--- src/rtl/mb_stream_packer_if.sv ---
// Stream-side bundle of mb_stream_packer: the macroblock-record FIFO read port
// and the 512-bit AXI-Stream style output.
interface mb_stream_packer_if;
  logic          fifo_empty;
  logic          fifo_rd;
  logic [1023:0] fifo_dout;
  logic          m_tvalid;
  logic          m_tready;
  logic [511:0]  m_tdata;
  logic          m_tlast;
  logic [3:0]    m_tuser;

  modport master (
    input  fifo_empty, fifo_dout, m_tready,
    output fifo_rd, m_tvalid, m_tdata, m_tlast, m_tuser
  );

  modport slave (
    output fifo_empty, fifo_dout, m_tready,
    input  fifo_rd, m_tvalid, m_tdata, m_tlast, m_tuser
  );
endinterface

--- src/rtl/mb_stream_packer.sv ---
// Unpacks 7-word (1024-bit) macroblock records from a FIFO into 14 512-bit beats.
// Optional stall counter output is enabled by defining MB_STREAM_STALL_CNT_EN.
module mb_stream_packer (
  input  logic               clk,
  input  logic               rst_n,
  input  logic               start,
  input  logic [19:0]        mb_total,
  mb_stream_packer_if.master bus,
  output logic               busy,
  output logic               done
`ifdef MB_STREAM_STALL_CNT_EN
  ,
  output logic [31:0]        stall_cnt
`endif
);

  typedef enum logic [2:0] {
    IDLE    = 3'd0,
    RDEN    = 3'd1,
    LOAD    = 3'd2,
    SEND_LO = 3'd3,
    SEND_HI = 3'd4,
    DONE    = 3'd5
  } state_e;

  state_e        state_q, state_d;
  logic [1023:0] hold_q;
  logic [2:0]    word_idx_q;
  logic [19:0]   mb_cnt_q;
  logic [19:0]   mb_total_q;
  logic          done_q;

  logic          fifo_rd_s;
  logic          tvalid_s;
  logic [511:0]  tdata_s;
  logic          tlast_s;
  logic [3:0]    tuser_s;
  logic          hs_s;
  logic          mb_end_s;
  logic          final_beat_s;

  assign hs_s         = tvalid_s & bus.m_tready;
  assign mb_end_s     = (state_q == SEND_HI) && (word_idx_q == 3'd6);
  assign final_beat_s = mb_end_s && (mb_cnt_q == (mb_total_q - 20'd1));

  // State register
  always_ff @(posedge clk or negedge rst_n) begin
    if (!rst_n) begin
      state_q <= IDLE;
    end else begin
      state_q <= state_d;
    end
  end

  // Next-state logic
  always_comb begin
    state_d = state_q;
    case (state_q)
      IDLE: begin
        if (start) begin
          state_d = (mb_total == 20'd0) ? DONE : RDEN;
        end else begin
          state_d = IDLE;
        end
      end
      RDEN: begin
        if (!bus.fifo_empty) begin
          state_d = LOAD;
        end else begin
          state_d = RDEN;
        end
      end
      LOAD:    state_d = SEND_LO;
      SEND_LO: begin
        if (hs_s) begin
          state_d = SEND_HI;
        end else begin
          state_d = SEND_LO;
        end
      end
      SEND_HI: begin
        if (hs_s) begin
          state_d = final_beat_s ? DONE : RDEN;
        end else begin
          state_d = SEND_HI;
        end
      end
      DONE:    state_d = IDLE;
      default: state_d = IDLE;
    endcase
  end

  // Output decode; beat fields are zero whenever no beat is presented
  always_comb begin
    fifo_rd_s = 1'b0;
    tvalid_s  = 1'b0;
    tdata_s   = 512'd0;
    tlast_s   = 1'b0;
    tuser_s   = 4'd0;
    case (state_q)
      RDEN: begin
        fifo_rd_s = ~bus.fifo_empty;
      end
      SEND_LO: begin
        tvalid_s = 1'b1;
        tdata_s  = hold_q[511:0];
        tuser_s  = {word_idx_q, 1'b0};
      end
      SEND_HI: begin
        tvalid_s = 1'b1;
        tdata_s  = hold_q[1023:512];
        tuser_s  = {word_idx_q, 1'b1};
        tlast_s  = (word_idx_q == 3'd6);
      end
      default: begin
        fifo_rd_s = 1'b0;
      end
    endcase
  end

  assign bus.fifo_rd  = fifo_rd_s;
  assign bus.m_tvalid = tvalid_s;
  assign bus.m_tdata  = tdata_s;
  assign bus.m_tlast  = tlast_s;
  assign bus.m_tuser  = tuser_s;
  assign busy         = (state_q != IDLE);
  assign done         = done_q;

  // Frame datapath: word capture, beat/macroblock counters, done pulse
  always_ff @(posedge clk or negedge rst_n) begin
    if (!rst_n) begin
      hold_q     <= 1024'd0;
      word_idx_q <= 3'd0;
      mb_cnt_q   <= 20'd0;
      mb_total_q <= 20'd0;
      done_q     <= 1'b0;
    end else begin
      if ((state_q == IDLE) && start) begin
        mb_total_q <= mb_total;
        word_idx_q <= 3'd0;
        mb_cnt_q   <= 20'd0;
      end
      if (state_q == LOAD) begin
        hold_q <= bus.fifo_dout;
      end
      if ((state_q == SEND_HI) && hs_s) begin
        word_idx_q <= (word_idx_q == 3'd6) ? 3'd0 : (word_idx_q + 3'd1);
        if (mb_end_s) begin
          mb_cnt_q <= mb_cnt_q + 20'd1;
        end
      end
      done_q <= (state_q == DONE);
    end
  end

`ifdef MB_STREAM_STALL_CNT_EN
  logic [31:0] stall_cnt_q;

  // Back-pressure cycle counter, saturating
  always_ff @(posedge clk or negedge rst_n) begin
    if (!rst_n) begin
      stall_cnt_q <= 32'd0;
    end else if ((state_q == IDLE) && start) begin
      stall_cnt_q <= 32'd0;
    end else if (tvalid_s && !bus.m_tready && (stall_cnt_q != 32'hFFFF_FFFF)) begin
      stall_cnt_q <= stall_cnt_q + 32'd1;
    end
  end

  assign stall_cnt = stall_cnt_q;
`endif

endmodule

--- src/flat_wrapper.sv ---
// flat-port wrapper written by rule: the top's interface ports become plain ports
module mb_stream_packer_flat 
  (clk, rst_n, start, mb_total, busy, done, bus_fifo_empty, bus_fifo_dout, bus_m_tready, bus_fifo_rd, bus_m_tvalid, bus_m_tdata, bus_m_tlast, bus_m_tuser);
  mb_stream_packer_if bus_i ();
  input  logic clk;
  input  logic rst_n;
  input  logic start;
  input  logic [19:0] mb_total;
  output logic busy;
  output logic done;
  input wire logic [$bits(bus_i.fifo_empty)-1:0] bus_fifo_empty;
  input wire logic [$bits(bus_i.fifo_dout)-1:0] bus_fifo_dout;
  input wire logic [$bits(bus_i.m_tready)-1:0] bus_m_tready;
  output wire logic [$bits(bus_i.fifo_rd)-1:0] bus_fifo_rd;
  output wire logic [$bits(bus_i.m_tvalid)-1:0] bus_m_tvalid;
  output wire logic [$bits(bus_i.m_tdata)-1:0] bus_m_tdata;
  output wire logic [$bits(bus_i.m_tlast)-1:0] bus_m_tlast;
  output wire logic [$bits(bus_i.m_tuser)-1:0] bus_m_tuser;
  assign bus_i.fifo_empty = bus_fifo_empty;
  assign bus_i.fifo_dout = bus_fifo_dout;
  assign bus_i.m_tready = bus_m_tready;
  assign bus_fifo_rd = bus_i.fifo_rd;
  assign bus_m_tvalid = bus_i.m_tvalid;
  assign bus_m_tdata = bus_i.m_tdata;
  assign bus_m_tlast = bus_i.m_tlast;
  assign bus_m_tuser = bus_i.m_tuser;
  mb_stream_packer u_core (.clk(clk), .rst_n(rst_n), .start(start), .mb_total(mb_total), .bus(bus_i), .busy(busy), .done(done));
endmodule
--- config.mk ---
export PLATFORM = asap7
export DESIGN_NAME = mb_stream_packer_flat
export DESIGN_NICKNAME = d
export VERILOG_FILES = /design/src/rtl/mb_stream_packer_if.sv /design/src/rtl/mb_stream_packer.sv /design/src/flat_wrapper.sv
export SDC_FILE = /design/constraint.sdc
export NUM_CORES = 2
export LEC_CHECK = 0
export ABC_CLOCK_PERIOD_IN_PS = 489
export BUFFER_PORTS_ARGS = -buffer_cell BUFx4_ASAP7_75t_R
export CELL_PAD_IN_SITES_DETAIL_PLACEMENT = 0
export CELL_PAD_IN_SITES_GLOBAL_PLACEMENT = 1
export CORE_ASPECT_RATIO = 0.5
export CORE_MARGIN = 2.5
export CORE_UTILIZATION = 30
export CORNER = WC
export DETAILED_ROUTE_END_ITERATION = 12
export PLACE_DENSITY_LB_ADDON = 0.1
export SKIP_LAST_GASP = 1
export SYNTH_ARGS = -nofsm -noshare
export SYNTH_HDL_FRONTEND = slang
export SYNTH_SLANG_ARGS = --single-unit
--- constraint.sdc ---
# times in ps, capacitances in fF
create_clock -name clk -period 489 [get_ports clk]
set_input_delay 73.35 -clock clk [delete_from_list [all_inputs] [get_ports clk]]
set_output_delay 73.35 -clock clk [all_outputs]
set_load 5 [all_outputs]
# Word-level counts from Yosys, hierarchy flattened
# Index checks and enable logic that the tools add are counted.
# Widths: inputs -> output; s select.
# word_totals
romBits,0
n_memories,0
ram_bits,0
register_bits,1071
in_bits,1049
output_inout_bits,521
latch_bits,0
# classes
bitwise,2
n_mul,0
addsub,3
n_div,0
eq_ne,7
magnitude_cmp,0
muxes,18
shifts,0
n_reduce_logical,9
# op_table
cell,count
$pmux 512 s2,1
$mux 20,3
$mux 3,8
$add 20x1->20 const B,1
$eq 20x20->1,1
$logic_not 20->1,1
$sub 20x1->20 const B,1
$pmux 3 s5,1
$eq 3x3->1 const B,3
$pmux 4 s2,1
$eq 3x2->1 const B,2
$logic_and 1x1->1,4
$add 3x1->3 const B,1
$eq 3x1->1 const B,1
$logic_not 3->1,1
$mux 1,3
$reduce_bool 3->1,1
$mux 2,1
$reduce_bool 2->1,1
$reduce_or 2->1,1
$and 1x1->1,1
$not 1->1,1

# Depth between registers and ports, before layout
# logic_depth
word_depth,6
mapped_depth,9
depth_no_buf,7

# Least setup slack after synthesis
# Ideal clock, no wire load.
# synth_path
path_kind,register to register
startpoint,reg u_core.word_idx_q[1]
endpoint,reg u_core.mb_cnt_q[17]
setup_time_ps,12.4
path_slack_ps,-61.6
path_stages_with_launch,9
n_path_buf,2
arrival_time_ps,538.2
cell_sequence,DFFASRHQNx1 -> BUFx6f -> OR2x2 -> OR5x1 -> OR5x1 -> BUFx3 -> OR4x2 -> OA211x2 -> AO21x2
# synth_between
elab_chain_len,4
# synth_lines
item,line,text
from (decl),mb_stream_packer.sv:28,logic [2:0] word_idx_q;
from (signal assigned),mb_stream_packer.sv:147,word_idx_q <= (word_idx_q == 3'd6) ? 3'd0 : (word_idx_q + 3'd1);
$eq 3x3->1,mb_stream_packer.sv:43,assign mb_end_s = (state_q == SEND_HI) && (word_idx_q == 3'd6);
$logic_and 1x1->1,mb_stream_packer.sv:43,
$mux 20,mb_stream_packer.sv:148,if (mb_end_s) begin
$mux 20,mb_stream_packer.sv:146,if ((state_q == SEND_HI) && hs_s) begin
to (signal assigned),mb_stream_packer.sv:149,mb_cnt_q <= mb_cnt_q + 20'd1;
to (decl),mb_stream_packer.sv:29,logic [19:0] mb_cnt_q;
# No other way between the ends.
# A chain may end at the register's enable or synchronous reset.

# Worst setup path in the final report
# layout_path
startpoint,reg u_core.state_q[0]
endpoint,out bus_m_tdata[238]
# layout_between
elab_chain_len,2
# layout_lines
item,line,text
from (decl),mb_stream_packer.sv:26,"state_e state_q, state_d;"
from (signal assigned),mb_stream_packer.sv:51,state_q <= state_d;
$eq 3x3->1 / $eq 3x2->1 (equally long branches),mb_stream_packer.sv:100,case (state_q)
$pmux 512 s2 (*),mb_stream_packer.sv:100,
to (decl),flat_wrapper.sv:16,output wire logic [$bits(bus_i.m_tdata)-1:0] bus_m_tdata;
# Every way passes the cells marked *; elsewhere a longest branch is shown, timed or not.

==> metrics.md <==
| Metric | Value |
|---|---|
| Ys Warns | `1` |
| Critical path start-end classification | `flop to primary output` |
| Worst reg2reg startpoint | `u_core.state_q[0]` |
| DR vias | `~67000` |
| Fraction of layout cells with a size suffix above 1 | `46.21%` |
| Worst Hold Depth | `3` |
| Worst EP arrival | `620 ps` |
| Crit path launch type | `flop` |
| Grt ovf | `0` |
| DR WL/cell | `around 3.5 um` |
| DRC | `0` |
| I/O Pins | `~1600` |
| Critical Path RT | `about 420 ps` |
| Finished Cell Area | `1139 um2` |
| Post-route ant nets | `0` |
| Largest net degree at the start of global routing | `about 70` |
| Die area | `2916 um2` |
| Routed wl M4 | `between 3 and 4 mm` |
| H-tree Lvls | `2` |
| Max Cap Violations | `0` |
| Critical Path, Cell by Cell | `INVx1, OR3x4, BUFx12f, BUFx16f, OAI22x1, BUFx6f` |
| Gate Count Post-Synth | `between 4000 and 5000` |
| Worst-margin pin slew | `241.6 ps` |
| Buffer depth of the longest clock path | `3` |
| Vias in the first global route | `between 50000 and 60000` |
| Sw Ratio | `~40%` |
| Psw | `approximately 0.0045 W` |
| Seq/Total Area, Yosys | `between 50% and 60%` |
| Clock Latency Late Sink | `136 ps` |
| Clock power share | `between 15 and 20%` |
| Pins over their slew limit | `0` |
| Row count | `roughly 130` |
| Hold path start | `bus_fifo_dout[352]` |
| Final wirelength | `~33 mm` |
| First-pass DRT Iterations | `4` |
| Clock edge transition at the registers on the reported setup and hold paths | `25 ps` |
| Worst relative slew slack | `between 20% and 30%` |
| PortBufs | `between 1500 and 2000` |
| Sequential fraction of design power | `a little under two fifths` |
| CORE AREA | `between 2000 and 2500 um2` |
| Max stage delay on crit path | `91 ps` |
| Chip width | `between 70 and 80 um` |
| Crit end category | `primary output` |
| Post-layout util | `between 40 and 50%` |
| Synth Register Bits | `between 1000 and 1500` |
| DP Area | `between 900 and 1000 um2` |
| Initial drt markers | `~1600` |
| Most frequent cells in the layout | `BUFx2 (2180), BUFx4 (1465), DFFASRHQNx1 (1071), TIEHIx1 (1071), AO21x1 (1062)` |
| Status | `complete, but fails checks` |
| Pwr dens | `between 10000 and 15000 nW/um2` |
| Final-report setup violation count | `about 650` |
| Final period util | `141.8%` |
| Post-synth design cell area | `between 700 and 800 um2` |
| Final HPWL DP | `~27 mm` |
| Nets | `between 10000 and 15000` |
| Worst hold path class | `input pin to flop` |
| Pre-CTS setup slack | `-67.51 ps` |
| Worst IR drop on VDD | `about 4200 uV` |
| Die height | `between 30 and 40 um` |
| Failing checks | `negative setup slack` |
| Worst hold path endpoint | `u_core.hold_q[352]` |
| Slowest stage cell on the critical path | `DFFASRHQNx1` |
| All-layer global routing usage | `between 10% and 20%` |
| Crit path from | `u_core.state_q[0]` |
| P_leak | `between 10000 and 15000 nW` |
| Power Total | `0.01161 W` |
| Critical path fanouts, max | `31` |
| RSZ-0062 raised after global routing | `true` |
| Sink Count | `1071` |
| Most common cell after layout, fill and taps aside | `BUFx2` |
| Cts bufs inserted | `56` |
| Int Power | `between 0.007 and 0.008 W` |
| Layout area overhead | `59.93%` |
| First-pass GRT wire length | `about 44 mm` |
| Clk_skew | `13.98 ps` |
| Reg-to-reg setup timing slack | `-86 ps` |
| DR WL M3 | `~15 mm` |
| Fmax | `between 1000 and 1500 MHz` |
| Initial Util | `30.41%` |
| RePlAce Congestion | `between 0.7 and 0.8` |
| End of the worst register-to-register path | `u_core.mb_cnt_q[13]` |
| Vias per inst | `roughly 7` |
| CTS tree | `done` |
| Cell variety after synth | `34` |
| Root buf cell | `BUFx16f` |
| Post-layout minimum cycle time | `between 600 and 700 ps` |
| Comb pwr share | `46.6%` |
| Diodes inserted | `0` |
| Final Hold Viols | `0` |
| M2 wire length | `about 11 mm` |
| Mapped Avg Cell Area | `between 0.15 and 0.2 um2` |
| Reg2reg path depth | `9` |
| Fin worst setup slack | `-204.6 ps` |
## cell type report
type	count	area, um2
Clock buffer	85	28.99
Inverter	38	1.677
Clock inverter	17	2.041
Fill cell	12396	1203
Sequential cell	1071	406.0
Tie cell	1071	46.85
Tap cell	380	11.08
Timing Repair Buffer	4033	364.2
Multi-Input combinational cell	2796	278.3
## Yosys cell counts (all sizes together)
master / number / area [um2]
AO32: 1 / 0.1166
OR3: 14 / 1.225
AO221: 1 / 0.1458
AO22: 1 / 0.1312
OR5: 5 / 0.5832
AOI21: 2 / 0.2333
TIEHI: 1 / 0.04374
NOR3: 1 / 0.1604
AO21: 1064 / 93.11
AND3: 28 / 2.449
AND5: 7 / 0.8165
AOI221: 1 / 0.2041
OAI21: 4 / 0.4666
DFFASRHQN: 1071 / 406.0
AND4: 13 / 1.327
BUF: 360 / 26.46
OA211: 13 / 1.516
OR2: 7 / 0.6124
AO31: 1 / 0.2333
AND2: 11 / 0.9623
NAND2: 13 / 1.137
MAJ: 1 / 0.1312
OR4: 7 / 0.7290
NOR2: 1054 / 92.20
XOR2: 10 / 1.604
INV: 38 / 1.662
OA21: 11 / 1.123
XNOR2: 14 / 2.245
OAI22: 512 / 74.65
## logic make-up after synthesis
| logic type | count (synthesis) | share of synthesized area [%] |
|---|---|---|
| flops | 1071 | 57.00 |
| other cells | 1 | 0.006141 |
| buf+inv | 398 | 3.949 |
| simple gates | 1160 | 14.35 |
| fa+ha+maj | 1 | 0.01842 |
| compound gates | 1611 | 24.14 |
| xor+xnor | 24 | 0.5404 |
## state kept, by name, indices dropped and copies added, names as in the netlist
signal and cells:
u_core.state_q 3, u_core.mb_cnt_q 20, u_core.hold_q 1024, u_core.mb_total_q 20, u_core.done 1, u_core.word_idx_q 3
## critical path, delay by kind of cell, from the launching register on
family                 cells  cell delay (ps)
buffers and inverters      4              171
flip-flops                 1               91
AND/OR/NAND/NOR            1               88
AO/OA/AOI/OAI              1               68
## routing by layer
layer / vias up / global-route usage [%] / part of all wire (%)
M6: 8 / 0.1318 / 0.13
M5: 20 / 9.910 / 12
M7: - / 0 / 0.024
M2: 37691 / 24.31 / 31
M4: 1587 / 6.488 / 11
M3: 4691 / 24.21 / 45
M1: 23236 / - / -
## power groups by stage
stage | sequential [W] | clock (W) | combinational [W]
final | 0.00439 | 0.00180 | 0.00542
after floorplan | 0.00414 | 0 | 0.00360
after detailed placement | 0.00440 | 0 | 0.00503
after global routing | 0.00443 | 0.00188 | 0.00564
after CTS | 0.00437 | 0.00182 | 0.00527
after global placement | 0.00441 | 0 | 0.00498
## how the worst max path moves through the flow
stage / slack (ps) / to / cells past startpoint
after floorplan: -55 / u_core.mb_cnt_q[17] / 8
after global placement: -70 / bus_m_tdata[458] / 7
after detailed placement: -68 / bus_m_tdata[455] / 6
after CTS: -207 / bus_m_tdata[90] / 8
after global routing: -213 / bus_m_tdata[232] / 6
final: -205 / bus_m_tdata[238] / 6
## metrics by stage
stage / hold slack [ps] / setup TNS (ps) / instances
global placement: 84.99 / -12198 / 7302
CTS: -43.25 / -96773 / 8897
detailed placement: 86.67 / -11660 / 7302
finish: 12.29 / -87570 / 9491
global route: 0.03449 / -110548 / 9491
floorplan: 45.10 / -405.4 / 5336
## what timing repair did
| action | CTS | global route |
|---|---|---|
| hold endpoints to repair | 1071 | 306 |
| gates resized for setup | 97 | 176 |
| hold buffers | 1484 | 576 |
| endpoints found under the setup margin | 536 | 1220 |
| setup buffers | 6 | 13 |
| pin swaps | 12 | 10 |
| cloned | 3 | 5 |
(Power assumes the default switching activity.)
